`src/rtl/rv_pipe_pkg.sv`:
```
// Shared RV32I pipeline types: decoded control bundle, the NOP control word and the x0 index.
package rv_pipe_pkg;

  typedef struct packed {
    logic       reg_write;
    logic       mem_read;
    logic       mem_write;
    logic       mem_to_reg;
    logic       alu_src;
    logic       branch;
    logic [3:0] alu_op;
  } ctrl_t;

  localparam ctrl_t      CTRL_NOP = '0;
  localparam logic [4:0] REG_X0   = 5'd0;

  // Clears every bit that could cause a side effect or a forwarding match.
  function automatic ctrl_t squash_ctrl(ctrl_t c, logic valid);
    ctrl_t r;
    r = c;
    if (!valid) begin
      r.reg_write = 1'b0;
      r.mem_read  = 1'b0;
      r.mem_write = 1'b0;
      r.branch    = 1'b0;
    end
    return r;
  endfunction

endpackage

```
`src/rtl/load_use_detect.sv`:
```
// Combinational load-use hazard compare between the load in EX and the instruction in decode.
module load_use_detect
  import rv_pipe_pkg::*;
(
  input  logic       ex_valid_i,
  input  logic       ex_mem_read_i,
  input  logic [4:0] ex_rd_i,
  input  logic       id_valid_i,
  input  logic [4:0] id_rs1_i,
  input  logic [4:0] id_rs2_i,
  input  logic       id_uses_rs1_i,
  input  logic       id_uses_rs2_i,
  output logic       hazard_o
);

  logic ex_is_load;
  logic src_match;

  assign ex_is_load = ex_valid_i & ex_mem_read_i & (ex_rd_i != REG_X0);
  assign src_match  = (id_uses_rs1_i & (ex_rd_i == id_rs1_i)) |
                      (id_uses_rs2_i & (ex_rd_i == id_rs2_i));
  assign hazard_o   = ex_is_load & src_match & id_valid_i;

endmodule

```
`src/rtl/id_ex_stage.sv`:
```
// ID/EX pipeline register with load-use bubble insertion and branch flush.
// Optional ID_EX_PERF_CNT_EN adds stall_cycles/flush_cycles event counters.
module id_ex_stage
  import rv_pipe_pkg::*;
#(
  parameter int unsigned XLEN             = 32,
  parameter int unsigned LOAD_USE_BUBBLES = 1
) (
  input  logic            clk,
  input  logic            rst,
  input  logic            id_valid,
  input  logic [XLEN-1:0] id_pc,
  input  logic [XLEN-1:0] id_rs1_data,
  input  logic [XLEN-1:0] id_rs2_data,
  input  logic [XLEN-1:0] id_imm,
  input  logic [4:0]      id_rs1,
  input  logic [4:0]      id_rs2,
  input  logic [4:0]      id_rd,
  input  logic            id_uses_rs1,
  input  logic            id_uses_rs2,
  input  logic            id_reg_write,
  input  logic            id_mem_read,
  input  logic            id_mem_write,
  input  logic            id_mem_to_reg,
  input  logic            id_alu_src,
  input  logic            id_branch,
  input  logic [3:0]      id_alu_op,
  input  logic            ex_flush,
  input  logic            hold,
  output logic            ex_valid,
  output logic [XLEN-1:0] ex_pc,
  output logic [XLEN-1:0] ex_rs1_data,
  output logic [XLEN-1:0] ex_rs2_data,
  output logic [XLEN-1:0] ex_imm,
  output logic [4:0]      ex_rs1,
  output logic [4:0]      ex_rs2,
  output logic [4:0]      ex_rd,
  output logic            ex_reg_write,
  output logic            ex_mem_read,
  output logic            ex_mem_write,
  output logic            ex_mem_to_reg,
  output logic            ex_alu_src,
  output logic            ex_branch,
  output logic [3:0]      ex_alu_op,
  output logic            pc_write,
`ifdef ID_EX_PERF_CNT_EN
  output logic [31:0]     stall_cycles,
  output logic [31:0]     flush_cycles,
`endif
  output logic            if_id_write
);

  // Remaining bubbles after the one being loaded now.
  localparam logic [1:0] BcntInit = 2'(LOAD_USE_BUBBLES - 1);

  ctrl_t id_ctrl;
  ctrl_t ctrl_q, ctrl_d;
  logic  valid_q, valid_d;
  logic  [1:0] bcnt_q, bcnt_d;
  logic  hazard;

  logic [XLEN-1:0] pc_q, rs1_data_q, rs2_data_q, imm_q;
  logic [4:0]      rs1_q, rs2_q, rd_q;

  assign id_ctrl = '{
    reg_write:  id_reg_write,
    mem_read:   id_mem_read,
    mem_write:  id_mem_write,
    mem_to_reg: id_mem_to_reg,
    alu_src:    id_alu_src,
    branch:     id_branch,
    alu_op:     id_alu_op
  };

  load_use_detect u_load_use_detect (
    .ex_valid_i    (valid_q),
    .ex_mem_read_i (ctrl_q.mem_read),
    .ex_rd_i       (rd_q),
    .id_valid_i    (id_valid),
    .id_rs1_i      (id_rs1),
    .id_rs2_i      (id_rs2),
    .id_uses_rs1_i (id_uses_rs1),
    .id_uses_rs2_i (id_uses_rs2),
    .hazard_o      (hazard)
  );

  always_comb begin
    valid_d     = valid_q;
    ctrl_d      = ctrl_q;
    bcnt_d      = bcnt_q;
    pc_write    = 1'b1;
    if_id_write = 1'b1;
    if (hold) begin
      pc_write    = 1'b0;
      if_id_write = 1'b0;
    end else if (rst) begin
      bcnt_d = '0;
    end else if (ex_flush) begin
      valid_d = 1'b0;
      ctrl_d  = CTRL_NOP;
      bcnt_d  = '0;
    end else if (hazard || (bcnt_q != '0)) begin
      // Bubble count is fixed at detection; the hazard is not re-checked mid-stall.
      valid_d     = 1'b0;
      ctrl_d      = CTRL_NOP;
      bcnt_d      = (bcnt_q == '0) ? BcntInit : bcnt_q - 2'd1;
      pc_write    = 1'b0;
      if_id_write = 1'b0;
    end else begin
      valid_d = id_valid;
      ctrl_d  = squash_ctrl(id_ctrl, id_valid);
    end
  end

  always_ff @(posedge clk) begin
    if (rst) begin
      valid_q    <= 1'b0;
      ctrl_q     <= CTRL_NOP;
      bcnt_q     <= '0;
      pc_q       <= '0;
      rs1_data_q <= '0;
      rs2_data_q <= '0;
      imm_q      <= '0;
      rs1_q      <= '0;
      rs2_q      <= '0;
      rd_q       <= '0;
    end else begin
      valid_q <= valid_d;
      ctrl_q  <= ctrl_d;
      bcnt_q  <= bcnt_d;
      // Data and indices are don't-care under a bubble, so they load on any non-hold cycle.
      if (!hold) begin
        pc_q       <= id_pc;
        rs1_data_q <= id_rs1_data;
        rs2_data_q <= id_rs2_data;
        imm_q      <= id_imm;
        rs1_q      <= id_rs1;
        rs2_q      <= id_rs2;
        rd_q       <= id_rd;
      end
    end
  end

  assign ex_valid      = valid_q;
  assign ex_pc         = pc_q;
  assign ex_rs1_data   = rs1_data_q;
  assign ex_rs2_data   = rs2_data_q;
  assign ex_imm        = imm_q;
  assign ex_rs1        = rs1_q;
  assign ex_rs2        = rs2_q;
  assign ex_rd         = rd_q;
  assign ex_reg_write  = ctrl_q.reg_write;
  assign ex_mem_read   = ctrl_q.mem_read;
  assign ex_mem_write  = ctrl_q.mem_write;
  assign ex_mem_to_reg = ctrl_q.mem_to_reg;
  assign ex_alu_src    = ctrl_q.alu_src;
  assign ex_branch     = ctrl_q.branch;
  assign ex_alu_op     = ctrl_q.alu_op;

`ifdef ID_EX_PERF_CNT_EN
  logic        stall_take, flush_take;
  logic [31:0] stall_cnt_q, flush_cnt_q;

  assign stall_take = ~rst & ~hold & ~ex_flush & (hazard | (bcnt_q != '0));
  assign flush_take = ~rst & ~hold & ex_flush;

  always_ff @(posedge clk) begin
    if (rst) begin
      stall_cnt_q <= '0;
      flush_cnt_q <= '0;
    end else begin
      if (stall_take) stall_cnt_q <= stall_cnt_q + 32'd1;
      if (flush_take) flush_cnt_q <= flush_cnt_q + 32'd1;
    end
  end

  assign stall_cycles = stall_cnt_q;
  assign flush_cycles = flush_cnt_q;
`endif

endmodule

```
`config.mk`:
```
export PLATFORM = asap7
export DESIGN_NAME = id_ex_stage
export DESIGN_NICKNAME = d
export VERILOG_FILES = /design/src/rtl/rv_pipe_pkg.sv /design/src/rtl/load_use_detect.sv /design/src/rtl/id_ex_stage.sv
export SDC_FILE = /design/constraint.sdc
export NUM_CORES = 1
export LEC_CHECK = 0
export BUFFER_PORTS_ARGS = -buffer_cell BUFx2_ASAP7_75t_R
export CORE_MARGIN = 2.5
export CORE_UTILIZATION = 25
export CORNER = BC
export CTS_BUF_LIST = BUFx4_ASAP7_75t_R
export CTS_CLUSTER_SIZE = 25
export DETAILED_ROUTE_END_ITERATION = 12
export GPL_TIMING_DRIVEN = 0
export PLACE_DENSITY = 0.53
export SYNTH_ARGS = -nofsm -noshare
export SYNTH_HDL_FRONTEND = slang
export SYNTH_SLANG_ARGS = --single-unit
export TNS_END_PERCENT = 30
```
`constraint.sdc`:
```
# times in ps, capacitances in fF
create_clock -name clk -period 284 [get_ports clk]
set_input_delay 14.2 -clock clk [delete_from_list [all_inputs] [get_ports clk]]
set_output_delay 14.2 -clock clk [all_outputs]
set_load 0.5 [all_outputs]
```
`asap7_excerpts/config.mk`:
```
# Excerpt of asap7/config.mk
# A value set with ?= is a default, which the design's own settings replace.
export DONT_USE_CELLS          = *x1p*_ASAP7* *xp*_ASAP7*
export DONT_USE_CELLS          += SDF* ICG*
export PLACE_DENSITY ?= 0.60
export MIN_ROUTING_LAYER       ?= M2
export MIN_CLK_ROUTING_LAYER   ?= M4
export MAX_ROUTING_LAYER       ?= M7
```
`asap7_excerpts/tech.lef`:
```
# Excerpt of asap7/lef/asap7_tech_1x_201209.lef
LAYER M2
  TYPE ROUTING ;
  DIRECTION HORIZONTAL ;
  WIDTH 0.018 ;
  PITCH 0.045 0.036 ;
END M2
LAYER M3
  TYPE ROUTING ;
  DIRECTION VERTICAL ;
  PITCH 0.036 ;
  WIDTH 0.018 ;
END M3
LAYER M4
  TYPE ROUTING ;
  DIRECTION HORIZONTAL ;
  PITCH 0.048 ;
  WIDTH 0.024 ;
END M4
LAYER M5
  TYPE ROUTING ;
  DIRECTION VERTICAL ;
  PITCH 0.048 ;
  WIDTH 0.024 ;
END M5
LAYER M6
  TYPE ROUTING ;
  DIRECTION HORIZONTAL ;
  PITCH 0.064 ;
  WIDTH 0.032 ;
END M6
LAYER M7
  TYPE ROUTING ;
  DIRECTION VERTICAL ;
  PITCH 0.064 ;
  WIDTH 0.032 ;
  TYPE ROUTING ;
  DIRECTION VERTICAL ;
END M7
# Excerpt of asap7/lef/asap7sc7p5t_28_R_1x_220121a.lef
SITE asap7sc7p5t
  CLASS CORE ;
  SIZE 0.054 BY 0.270 ;
END asap7sc7p5t
```
`asap7_excerpts/setRC.tcl`:
```
# Excerpt of asap7/setRC.tcl
# Resistance in kohm and capacitance in fF, per um of wire. Final timing uses extracted values instead.
set_layer_rc -layer M2 -resistance 4.62311E-02 -capacitance 1.84542E-01
set_layer_rc -layer M3 -resistance 3.63251E-02 -capacitance 1.53955E-01
set_layer_rc -layer M4 -resistance 2.03083E-02 -capacitance 1.89434E-01
set_layer_rc -layer M5 -resistance 1.93005E-02 -capacitance 1.71593E-01
set_layer_rc -layer M6 -resistance 1.18619E-02 -capacitance 1.76146E-01
set_layer_rc -layer M7 -resistance 1.25311E-02 -capacitance 1.47030E-01
set_wire_rc -signal -resistance 3.23151E-02 -capacitance 1.73323E-01
set_wire_rc -clock -resistance 5.13971E-02 -capacitance 1.44549E-01
```
`asap7_excerpts/cells.lib`:
```
/* Excerpt of the cell library that the flow read, with its values unchanged. Cells: for some kinds
   of gate, the type with the most instances after synthesis of run 1. Some cells of the worst setup
   path after layout of run 1 are included. Delay tables are given for some arcs of that path. Where
   several tables fit an arc's edges, the slowest sets its delay; tables that set no delay on this
   path are left out. The other tables are samples, cut to their first index points. All files have
   the units and conditions of the first. Other cells, attributes and tables are omitted. */
/* asap7/lib/NLDM/asap7sc7p5t_INVBUF_RVT_FF_nldm_220122.lib.gz */
library (asap7sc7p5t_INVBUF_RVT_FF_nldm_211120) {
  delay_model : table_lookup;
  capacitive_load_unit (1,ff);
  leakage_power_unit : "1pW";
  time_unit : "1ps";
  voltage_unit : "1V";
  input_threshold_pct_fall : 50;
  input_threshold_pct_rise : 50;
  nom_temperature : 0;
  nom_voltage : 0.77;
  output_threshold_pct_fall : 50;
  output_threshold_pct_rise : 50;
  slew_lower_threshold_pct_fall : 10;
  slew_lower_threshold_pct_rise : 10;
  slew_upper_threshold_pct_fall : 90;
  slew_upper_threshold_pct_rise : 90;
  operating_conditions (PVT_0P77V_0C) {
    process : 1;
    temperature : 0;
    voltage : 0.77;
  }
  cell (INVx1_ASAP7_75t_R) {
    area : 0.04374;
    leakage_power () {
      value : 32.6162;
    }
    pin (Y) {
      direction : output;
      function : "!A";
    }
    pin (A) {
      direction : input;
      capacitance : 0.683716;
      rise_capacitance : 0.683678;
      fall_capacitance : 0.683716;
    }
  }
}
/* asap7/lib/NLDM/asap7sc7p5t_OA_RVT_FF_nldm_211120.lib.gz */
library (asap7sc7p5t_OA_RVT_FF_nldm_211120) {
  lu_table_template (delay_template_7x7_x1) {
    variable_1 : input_net_transition;
    variable_2 : total_output_net_capacitance;
  }
  cell (OA211x2_ASAP7_75t_R) {
    area : 0.11664;
    leakage_power () {
      value : 109.87;
    }
    pin (Y) {
      direction : output;
      function : "(A1 * B * C) + (A2 * B * C)";
      timing () {
        related_pin : "A2";
        timing_sense : positive_unate;
        timing_type : combinational;
        cell_fall (delay_template_7x7_x1) {
          index_1 ("5, 10, 20, 40, 80, 160, 320");
          index_2 ("1.44, 2.88, 5.76, 11.52, 23.04, 46.08, 92.16");
          values ( \
            "22.2619, 25.0591, 29.6048, 37.3094, 51.3001, 78.3218, 131.979", \
            "23.5575, 26.3436, 30.8953, 38.6125, 52.609, 79.6357, 133.335", \
            "26.6167, 29.4031, 33.9049, 41.622, 55.6125, 82.6471, 136.315", \
            "32.2548, 35.0184, 39.5436, 47.3294, 61.2242, 88.2751, 141.917", \
            "40.6716, 43.6046, 48.3554, 56.2732, 70.4795, 97.5142, 151.143", \
            "52.8442, 56.0481, 61.1071, 69.2472, 83.2346, 110.642, 164.012", \
            "70.808, 74.3536, 79.8881, 88.4913, 102.952, 129.892, 183.625" \
          );
        }
      }
    }
    pin (A1) {
      direction : input;
      capacitance : 0.541166;
      rise_capacitance : 0.536639;
      fall_capacitance : 0.541166;
    }
    pin (A2) {
      direction : input;
      capacitance : 0.570419;
      rise_capacitance : 0.570067;
      fall_capacitance : 0.570419;
    }
    pin (B) {
      direction : input;
      capacitance : 0.437017;
      rise_capacitance : 0.437017;
      fall_capacitance : 0.430291;
    }
    pin (C) {
      direction : input;
      capacitance : 0.447261;
      rise_capacitance : 0.447261;
      fall_capacitance : 0.439142;
    }
  }
}
/* asap7/lib/NLDM/asap7sc7p5t_SIMPLE_RVT_FF_nldm_211120.lib.gz */
library (asap7sc7p5t_SIMPLE_RVT_FF_nldm_250407) {
  lu_table_template (delay_template_7x7) {
    variable_1 : input_net_transition;
    variable_2 : total_output_net_capacitance;
  }
  cell (OR2x2_ASAP7_75t_R) {
    area : 0.08748;
    cell_leakage_power : 106.799;
    leakage_power () {
      value : 106.799;
    }
    pin (Y) {
      direction : output;
      function : "(A) + (B)";
    }
    pin (A) {
      direction : input;
      capacitance : 0.574119;
      rise_capacitance : 0.561511;
      fall_capacitance : 0.574119;
    }
    pin (B) {
      direction : input;
      capacitance : 0.572042;
      rise_capacitance : 0.572042;
      fall_capacitance : 0.571471;
    }
  }
  cell (XOR2x1_ASAP7_75t_R) {
    area : 0.17496;
    pin (Y) {
      direction : output;
      function : "(A * !B) + (!A * B)";
      timing () {
        related_pin : "B";
        timing_sense : positive_unate;
        timing_type : combinational;
        when : "!A";
        cell_rise (delay_template_7x7) {
          index_1 ("5, 10, 20, 40, 80, 160, 320");
          index_2 ("0.72, 1.44, 2.88, 5.76, 11.52, 23.04, 46.08");
          values ( \
            "13.5361, 15.4472, 19.0917, 26.2504, 40.6037, 69.5612, 127.712", \
            "14.7802, 16.7074, 20.405, 27.6365, 42.0622, 71.0351, 129.199", \
            "16.7028, 18.7044, 22.4823, 29.8136, 44.35, 73.3321, 131.508", \
            "19.6192, 21.6052, 25.3571, 32.6195, 47.2167, 76.296, 134.495", \
            "23.1533, 25.1838, 28.9922, 36.3612, 50.9229, 79.979, 138.151", \
            "27.1938, 29.3605, 33.2226, 40.5655, 55.1547, 84.2642, 142.304", \
            "30.8121, 33.2252, 37.2909, 44.6582, 59.1192, 88.2211, 146.419" \
          );
        }
      }
    }
    pin (A) {
      direction : input;
      capacitance : 1.70045;
      rise_capacitance : 1.70045;
      fall_capacitance : 1.6877;
    }
    pin (B) {
      direction : input;
      capacitance : 1.69692;
      rise_capacitance : 1.69692;
      fall_capacitance : 1.63552;
    }
  }
}
/* asap7/lib/NLDM/asap7sc7p5t_SEQ_RVT_FF_nldm_220123.lib */
library (asap7sc7p5t_SEQ_RVT_FF_nldm_220123) {
  power_lut_template (passive_power_template_7x1) {
    variable_1 : input_transition_time;
  }
  cell (DFFHQNx1_ASAP7_75t_R) {
    area : 0.2916;
    leakage_power () {
      value : 150.698;
    }
    pin (QN) {
      direction : output;
      function : "IQN";
    }
    pin (CLK) {
      direction : input;
      capacitance : 0.52201;
      rise_capacitance : 0.517449;
      fall_capacitance : 0.52201;
      internal_power () {
        when : "(!D * !QN)";
        fall_power (passive_power_template_7x1) {
          index_1 ("5, 10");
          values ( \
            "0.729938, 0.724046" \
          );
        }
      }
    }
    pin (D) {
      direction : input;
      capacitance : 0.62135;
      rise_capacitance : 0.62135;
      fall_capacitance : 0.619256;
    }
    ff (IQN,IQNN) {
      clocked_on : "CLK";
      next_state : "!D";
    }
  }
}
```
# == Use of the excerpt's cells after synthesis of run 1 ==
# synth_cell_usage
lib_cell,n,area_um2
INVx1,159,6.955
DFFHQNx1,156,45.490
OA211x2,143,16.680
OR2x2,143,12.510
XOR2x1,4,0.700
other types (16),90,8.136
total,695,90.469

# == Cell delays on the worst setup path of the routed design of run 1 ==
# Loads are pin plus wire capacitance. Wire resistance can move a delay away from a plain table lookup.
# layout_launch
path_kind,register to output
launch_clk_at_ps,57.8
# layout_path_arcs
lib_cell,arc,edges,input_wire_delay_ps,input_transition_ps,fanout,load_cap_fF,cell_delay_ps,out_arrival_ps
DFFHQNx2,CLK to QN,rise to rise,0.0,21.0,4,5.55,53.0,110.8
XOR2x1,B to Y,rise to rise,0.6,29.0,1,0.97,18.7,130.1
AND5x1,E to Y,rise to rise,0.1,13.8,1,1.39,32.2,162.3
AOI22x1,A2 to Y,rise to fall,0.1,15.8,1,1.02,9.4,171.8
OA211x2,A2 to Y,fall to fall,0.1,13.6,11,7.68,33.5,205.5
OA21x2,A1 to Y,fall to fall,1.2,28.9,2,1.50,21.8,228.6
BUFx2,A to Y,fall to fall,0.2,8.7,1,0.61,13.3,242.0
BUFx2,A to Y,fall to fall,0.0,4.9,1,0.91,12.5,254.6
# layout_capture
t_arrival_ps,254.7
t_required_ps,269.8
path_slack_ps,15.1

==> metrics.cfg, run 1 <==
[synth]
yosysTopAreaCellShare_pct=50.3
synth_nets=855
synth.top_cells.by_count=INVx1, DFFHQNx1, OA211x2, OR2x2, BUFx2
dominantRegCellSynth=DFFHQNx1
synth_top_area_cell=DFFHQNx1
post_synth.cell_area_avg_sq_um=0.130
synthCells=695
yosys.cell_count.top_type=INVx1
number_of_unique_standard_cell_types_used_by_synthesis=21
postSynthRegisterBits=156
yosysWarnings=1
synth_top_cells_by_area=DFFHQNx1, OA211x2, OR2x2, INVx1, BUFx2
netlist_area_before_placement_sq_um=90.5
asyncSetResetFlopFracSynth_pct=0
ys_seq_area_share_pct=50.3

[clock_tree]
worstSkewPairLatency_ps=58
cts_tree=built
cts_made_buffers=17
tritoncts_num_sinks=156
cts_root_buffer=BUFx4
cts.path.max_buffers=2
path_clk_slew_ps=21
h_tree_lvl_count=4

[worst_setup_path]
cp-start-kind=register
critical_path_class=reg -> out
reg2regPathDepth=7
worst-r2r-setup-slack_ps=81
arrival_ps=255
sort_of_element_at_the_end_of_the_critical_path=output port
crit_required_ps=270
cp_max_fo=11

[global_routing]
largest_net_degree_at_the_start_of_global_routing=17
wire_length_of_the_first_global_routing_pass_mm=4.72
global_route_usage_over_all_layers_pct=6.64
grt_pass1_vias=7682
grt_overflow_total=0

[sta]
timing.slew.headroom_pct=79.3
hold_violations=0
fin_worst_hold_slack_ps=3.87
fmaxAchievable_mhz=3720
final.period_utilization_pct=94.7
min_period_ps=269
finalSetupViolCount=0
fin_setup_tns_ps=0
final.setup.worst_slack_ps=15.1
tightestPinTransition_ps=66.2
slew_violations=0
clock_skew_ps=4.02
grt_setup_unrepaired=no

[place]
dp.final_hpwl_mm=2.50
minimum_setup_slack_after_placement_ps=67.5
routability_cong=0.538
port-buffer-count=315

[final_layout]
nets=1375
layout-drive-gt1-share_pct=71.9
multiInputGateArea_sq_um=34.3
antenna_cells_inserted=0
regArea_sq_um=45.5
n_fill_cell=1684
synthToLayoutAreaGrowth_pct=48.0

[die]
dieWidth_um=24.0
die_height_um=24.0
rows=69
start_util_pct=25.6
core_region_area_sq_um=353
dieArea_sq_um=577
floorplan.io_pins=316

[drt]
vias=8096
drt_wl_total_mm=3.24
initial_drt_markers=207
remaining_antenna_violation_count_after_routing=0
viasPerCell=5.93
first_pass_drt_iterations=4
post_drt_wl_per_cell_um=2.38
drt_drc_violations_left=0

[power_and_ir_drop]
total_power_mw=1.78
ir_drop_uv=3340
cellPowerDensity_mw_per_mm2=13300
cellLeakagePower_nw=84.2

[hold_path]
hold_path_depth=5
worst_hold_path_type=in -> reg

[run_status]
outcome=finished, final reports clean

[run]
cap_violations=0

## final cells by class
class / instances / share of cell area [%]
clock inverter: 8 / 0.425
multi-input combinational: 330 / 25.6
sequential: 156 / 34.0
timing repair buffer: 502 / 27.3
clock buffer: 23 / 1.75
tap: 138 / 3.01
inverter: 159 / 5.19
buffer: 49 / 2.67
## path summary, 6_finish.rpt
| path | from | end |
|---|---|---|
| setup reg to reg | ex_rd[4] | ex_alu_op[3] |
| hold reg to reg | ex_reg_write | ex_reg_write |
| setup / recovery | ex_rd[4] | pc_write |
| hold / removal | id_rs1_data[30] | ex_rs1_data[30] |
## critical path, stage by stage (launching register included)
cell	delay, ps
DFFHQNx2	53
XOR2x1	19
AND5x1	32
AOI22x1	9
OA211x2	34
OA21x2	22
BUFx2	13
BUFx2	13
## repair_timing
action                                 4_1_cts  5_1_grt
endpoints found under the hold margin      156        2
gates resized for setup                      0        1
hold buffers                               184        2
setup buffers                                0        1
setup endpoints to repair                    0        1
## metal layers
layer	track usage (%)	part of all wire, %	routed length [um]	up-vias
M1	-	-	-	3259
M2	13.6	39	1270	4127
M3	10.9	38	1230	571
M4	6.03	17	552	139
M5	2.55	5.8	187	0
M6	0	0	0	0
M7	0	0	0	-
## cells in the final DEF, fill, tap and decap left out, types with 3 or more instances in the layout
cell type / count
INVx1: 159
XOR2x1: 4
AND2x2: 4
AO32x1: 7
OA211x2: 143
INVx3: 4
INVx2: 3
AND3x1: 5
OA21x2: 4
BUFx4: 23
BUFx2: 550
AO22x1: 3
DFFHQNx1: 155
OR2x2: 143
XOR2x2: 5
## cell families after synthesis
| kind of cell | count (synthesis) | share of synthesized area, % |
|---|---|---|
| xor+xnor | 9 | 1.66 |
| buf+inv | 209 | 11.8 |
| simple gates | 161 | 15.7 |
| flops | 156 | 50.3 |
| compound gates | 160 | 20.6 |
## report_power, final
part           switching, mW  leakage (nW)  total (mW)  internal, mW
clock                  0.300          2.13       0.505         0.205
combinational          0.146          57.0       0.384         0.238
sequential            0.0177          25.1       0.896         0.878
total                  0.463          84.2        1.78          1.32
## through the flow
stage                     util (%)  cells  cell area (sq um)
after global placement        33.3   1148                117
after CTS                     37.9   1363                134
after global routing          37.9   1365                134
final                         37.9   1365                134
after floorplan                  -    695               90.5
after detailed placement      33.3   1148                117
Power figures use the tool's default switching activity.
==> inputs of run 2 (changes only) <==
==> constraint.sdc (replaced) <==
# times in ps, capacitances in fF
create_clock -name clk -period 284 [get_ports clk]
set_input_delay 56.8 -clock clk [delete_from_list [all_inputs] [get_ports clk]]
set_output_delay 56.8 -clock clk [all_outputs]
set_load 0.5 [all_outputs]
==> run 2 against run 1 <==
  * The flow now finishes with violations (setup timing)
  * Via count shrank 11%
  * Die area unchanged
  * Flip-flop and latch count unchanged
  * Maximum frequency fell by 8.2%
  * Global-route usage shrank 0.30 points
  * Register-to-register slack gained 22 ps
  * Routed wire length is 4.7% lower
  * First-iteration DRC count rose by 4.3%
  * Non-clock buffer count down 186
  * Largest cell class unchanged
==> metrics.cfg, run 2 (synthesis results as in run 1) <==
[drt]
viasPerCell=6.12  ; +3.3%
drt_wl_total_mm=3.09  ; -4.7%
initial_drt_markers=216  ; +4.3%
remaining_antenna_violation_count_after_routing=0  ; unchanged
drt_drc_violations_left=0  ; unchanged
post_drt_wl_per_cell_um=2.62  ; +10%
first_pass_drt_iterations=4  ; unchanged
vias=7221  ; -11%

[sta]
tightestPinTransition_ps=66.6  ; +0.432 ps
fmaxAchievable_mhz=3410  ; -8.2%
hold_violations=0  ; unchanged
timing.slew.headroom_pct=79.2  ; -0.13 points
slew_violations=0  ; unchanged
finalSetupViolCount=1  ; +1
min_period_ps=293  ; +24.1 ps
clock_skew_ps=4.07  ; +0.0449 ps
fin_worst_hold_slack_ps=9.91  ; +6.04 ps
final.setup.worst_slack_ps=-9.06  ; -24.1 ps
final.period_utilization_pct=103  ; +8.5 points
grt_setup_unrepaired=yes

[place]
dp.final_hpwl_mm=2.50  ; unchanged
place_area_sq_um=117  ; unchanged
port-buffer-count=315  ; unchanged
routability_cong=0.538  ; unchanged
minimum_setup_slack_after_placement_ps=9.53  ; -58.0 ps

[final_layout]
finish.instance_area_sq_um=120  ; -10%
layout_commonest_cell=BUFx2
synthToLayoutAreaGrowth_pct=33.1
regArea_sq_um=45.5  ; about the same
multiInputGateArea_sq_um=34.3  ; unchanged
final_cell_mix=BUFx2, INVx1, DFFHQNx1
nets=1189  ; -14%
n_fill_cell=1716  ; +1.9%
antenna_cells_inserted=0  ; unchanged
layout-drive-gt1-share_pct=67.1  ; -4.8 points

[die]
dieWidth_um=24.0  ; unchanged
core_region_area_sq_um=353  ; unchanged
die_height_um=24.0  ; unchanged
floorplan.io_pins=316  ; unchanged
start_util_pct=25.6  ; unchanged
dieArea_sq_um=577  ; unchanged
rows=69  ; unchanged

[clock_tree]
cts_root_buffer=BUFx4
cts_made_buffers=17  ; unchanged
worstSkewPairLatency_ps=58  ; about the same
h_tree_lvl_count=4  ; unchanged
cts.path.max_buffers=2  ; unchanged
tritoncts_num_sinks=156  ; unchanged
path_clk_slew_ps=21  ; about the same
cts_tree=built

[worst_setup_path]
critical_path_class=reg -> out
cp-start-kind=register
reg2regPathDepth=6  ; -1
arrival_ps=236  ; -18 ps
worst-r2r-setup-slack_ps=103  ; +22 ps
crit-reg2reg-launch=ex_rd[0]
crit_required_ps=227  ; -43 ps
sort_of_element_at_the_end_of_the_critical_path=output port
cp_max_fo=5  ; -6
timing.rr.end=ex_alu_src

[power_and_ir_drop]
cellLeakagePower_nw=76.0  ; -9.8%
cellPowerDensity_mw_per_mm2=14300  ; +7.6%
ir_drop_uv=3110  ; -6.9%

[global_routing]
grt_overflow_total=0  ; unchanged
largest_net_degree_at_the_start_of_global_routing=17  ; unchanged
global_route_usage_over_all_layers_pct=6.34  ; -0.30 points
wire_length_of_the_first_global_routing_pass_mm=4.40  ; -6.8%
grt_pass1_vias=6773  ; -12%

[run]
cap_violations=0  ; unchanged

[hold_path]
worst_hold_path.endpoint=bcnt_q[0]
worst_hold_path_type=in -> reg
start_point_of_the_worst_min_delay_path=rst
hold_path_depth=2  ; -3

[run_status]
outcome=finished, violations left
failed_checks=setup timing

run 2: cell count changes in the layout (fill, tap and decap cells not counted):
cell and change:
BUFx2 -188, BUFx3 +2, DFFHQNx1 -2, DFFHQNx2 +2
run 2: where the power goes:
group          total, mW  internal, mW  switching, mW
logic              0.325         0.197          0.128
clock network      0.504         0.205          0.299
registers          0.896         0.878         0.0177
run 2: how the worst max path moves through the flow:
stage,startpoint,end,slack (ps),depth (start not counted)
6_report,ex_rd[0],pc_write,-9,7
2_1_floorplan,id_rs2[3],pc_write,46,7
3_5_place_dp,id_rs2[3],pc_write,10,9
3_3_place_gp,id_rs2[3],pc_write,10,9
4_1_cts,ex_rd[0],pc_write,-19,7
5_1_grt,ex_rd[0],pc_write,-20,7
run 2: worst max-delay path, cell delays in order, from the launching register on:
cell	delay (ps)
DFFHQNx2	51
XOR2x2	27
AND4x1	23
AOI22x1	9
OA211x2	24
OA21x2	19
BUFx3	13
BUFx3	12
run 2: layout make-up:
cell class	instances	area share [%]
plain buffers	49	2.98
clock buffers	23	1.95
clock inverters	8	0.472
inverters	159	5.78
multi-input cells	330	28.5
flip-flops and latches	156	37.8
well taps	138	3.34
repair buffers	316	19.2
run 2: timing repair:
item / 4_1_cts / 5_1_grt
gates resized for setup: 4 / 1
hold buffers: 0 / 0
pin swaps: 6 / 8
setup endpoints to repair: 2 / 2
setup buffers: 1 / 0
run 2: per-stage QoR:
step	total power, mW	setup TNS [ps]	utilization [%]	instances
detailed placement	1.26	0	33.3	1148
finish	1.73	-9.06	34.1	1179
global route	1.79	-28.6	34.1	1179
global placement	1.26	0	33.3	1148
CTS	1.75	-26.8	34.1	1179
floorplan	1.11	0	-	695
run 2: metal layers:
metal | track usage (%) | vias up | wire, um
M7 | 0 | - | 0
M2 | 12.7 | 3660 | 1180
M3 | 9.37 | 527 | 1070
M1 | - | 2886 | -
M4 | 6.77 | 146 | 613
M5 | 3.16 | 2 | 235
M6 | 0 | 0 | 0
==> inputs of run 3 (changes only) <==
Settings changed: PLACE_DENSITY 0.53 to 0.54.
Clock period 284 ps to 259 ps, I/O delays scaled along.
==> run 3 against run 2 <==
  * The flow still finishes with violations (setup timing)
  * Combinational power rose by 10%
  * Count of clock-buffer cells in the layout fell by 4
  * Critical path depth is the same
  * Die area unchanged
  * Largest power group unchanged
==> metrics.cfg, run 3 (synthesis results as in run 1) <==
[worst_setup_path]
sort_of_element_at_the_end_of_the_critical_path=output port
timing.critical_path.from=ex_rd[0]
crit_required_ps=207  ; -20 ps
critical_path_class=reg -> out
cp-start-kind=register
cp_max_fo=5  ; unchanged
worstSetupEndpoint=pc_write
reg2regPathDepth=6  ; unchanged
timing.rr.end=ex_alu_src
crit-reg2reg-launch=ex_rd[0]
worst-r2r-setup-slack_ps=77  ; -27 ps
arrival_ps=238  ; +2 ps

[place]
dp.final_hpwl_mm=2.48  ; -0.90%
routability_cong=0.536  ; -0.37%
port-buffer-count=315  ; unchanged
place_area_sq_um=117  ; unchanged

[sta]
fmaxAchievable_mhz=3450
grt_setup_unrepaired=yes
finalSetupViolCount=2  ; +1
min_period_ps=290
final.setup.worst_slack_ps=-30.7  ; -21.7 ps
clock_skew_ps=4.05  ; -0.0114 ps
timing.slew.headroom_pct=79.2  ; about the same
slew_violations=0  ; unchanged
tightestPinTransition_ps=66.5  ; -0.163 ps
final.period_utilization_pct=112
hold_violations=0  ; unchanged
fin_setup_tns_ps=-51.3  ; -42.2 ps

[run_status]
failed_checks=setup timing
outcome=finished, violations left

[die]
die_height_um=24.0  ; unchanged
rows=69  ; unchanged
dieArea_sq_um=577  ; unchanged
floorplan.io_pins=316  ; unchanged
start_util_pct=25.6  ; unchanged
core_region_area_sq_um=353  ; unchanged
dieWidth_um=24.0  ; unchanged

[power_and_ir_drop]
power_switching_mw=0.503  ; +13%
power.share.sequential_pct=52.2  ; +0.3 points
cellPowerDensity_mw_per_mm2=15600  ; +8.9%
clock_power_share_pct=28.8  ; -0.4 points
cellLeakagePower_nw=76.0  ; about the same
sw_frac_of_total_pct=26.8  ; +0.98 points
cellInternalPower_mw=1.38  ; +7.5%
ir_drop_uv=3510  ; +13%
p_comb_share_pct=19.0  ; about the same

[drt]
vias=7241  ; +0.28%
drt_wl_total_mm=3.09  ; -0.23%
m4_routed_wirelength_um=589  ; -3.9%
viasPerCell=6.13  ; +0.11%
initial_drt_markers=207  ; -4.2%
routed_length_on_m2_mm=1.16  ; -1.7%
first_pass_drt_iterations=4  ; unchanged
drt_drc_violations_left=0  ; unchanged
post_drt_wl_per_cell_um=2.61  ; -0.40%
wl_m3_mm=1.08  ; +1.6%
remaining_antenna_violation_count_after_routing=0  ; unchanged

[final_layout]
synthToLayoutAreaGrowth_pct=33.1  ; about the same
layout_commonest_cell=BUFx2
layout-drive-gt1-share_pct=67.1  ; about the same
final_cell_mix=BUFx2, INVx1, DFFHQNx1
finish.instance_area_sq_um=120  ; about the same
nets=1190  ; +0.084%
antenna_cells_inserted=0  ; unchanged

[clock_tree]
cts_made_buffers=17  ; unchanged
tritoncts_num_sinks=156  ; unchanged
h_tree_lvl_count=4  ; unchanged
worstSkewPairLatency_ps=59  ; about the same
cts.path.max_buffers=2  ; unchanged
path_clk_slew_ps=22  ; about the same
cts_root_buffer=BUFx4
cts_tree=built

[run]
cap_violations=0  ; unchanged

[global_routing]
wire_length_of_the_first_global_routing_pass_mm=4.36  ; -0.75%
global_route_usage_over_all_layers_pct=6.31  ; -0.033 points
grt_overflow_total=0  ; unchanged
largest_net_degree_at_the_start_of_global_routing=17  ; unchanged
grt_pass1_vias=6743  ; -0.44%

[hold_path]
worst_hold_path_type=in -> reg

==> run 3: cell count changes in the layout (fill, tap and decap cells not counted), sizes merged <==
cell / delta
INV: +5
BUF: -3
==> run 3: worst min path at each step <==
stage / to / cells after the start / slack, ps / start
after floorplan: bcnt_q[1] / 2 / 42 / bcnt_q[1]
after global placement: ex_alu_op[3] / 2 / 43 / ex_alu_op[3]
after detailed placement: ex_mem_to_reg / 2 / 43 / ex_mem_to_reg
after CTS: bcnt_q[0] / 2 / 0.1 / rst
after global routing: ex_alu_op[0] / 2 / 0.1 / id_alu_op[0]
final: ex_alu_op[0] / 2 / 6 / id_alu_op[0]
==> run 3: cell type report <==
| cell class | instances | area [sq um] |
|---|---|---|
| Buffer | 49 | 3.59 |
| Clock buffer | 19 | 1.94 |
| Clock inverter | 13 | 0.948 |
| Fill cell | 1791 | 233 |
| Inverter | 159 | 6.95 |
| Multi-Input combinational cell | 330 | 34.3 |
| Sequential cell | 156 | 45.5 |
| Tap cell | 138 | 4.02 |
| Timing Repair Buffer | 317 | 23.1 |
==> run 3: per-stage QoR <==
stage               total power [mW]  utilization, %  worst slack [ps]  hold slack [ps]  instances
finish                          1.88            34.1             -30.7             6.33       1181
global route                    1.95            34.1             -40.8            0.131       1181
CTS                             1.90            34.1             -40.3            0.101       1180
detailed placement              1.38            33.3             -5.59             43.3       1148
global placement                1.38            33.3             -5.33             43.1       1148
floorplan                       1.22               -              31.1             41.5        695
==> run 3: per-layer routing <==
metal	share of wire [%]	GRT usage [%]	vias up
M7	0	0	-
M6	0	0	0
M3	35	9.39	550
M1	-	-	2891
M5	8.3	3.49	4
M2	38	12.2	3628
M4	19	6.77	168
==> run 3: power by group through the flow <==
stage	registers [mW]	logic [mW]	clock network, mW
3_5_place_dp	1.01	0.362	0
6_report	0.982	0.358	0.541
5_1_grt	0.984	0.380	0.583
3_3_place_gp	1.01	0.362	0
4_1_cts	0.982	0.364	0.557
2_1_floorplan	1.01	0.205	0
==> run 3: repair_timing <==
item,4_1_cts,5_1_grt
endpoints found under the setup margin,2,2
pin swaps,6,8
setup buffers,1,0
gates resized for setup,3,2
hold buffers,0,1
hold endpoints to repair,0,1
cloned,0,0
==> run 3: worst max-delay path, cell delays in order, from the launching register on <==
cell and delay [ps]:
DFFHQNx2 52, XOR2x2 27, AND4x1 23, AOI22x1 9
OA211x2 24, OA21x2 19, BUFx3 13, BUFx3 11
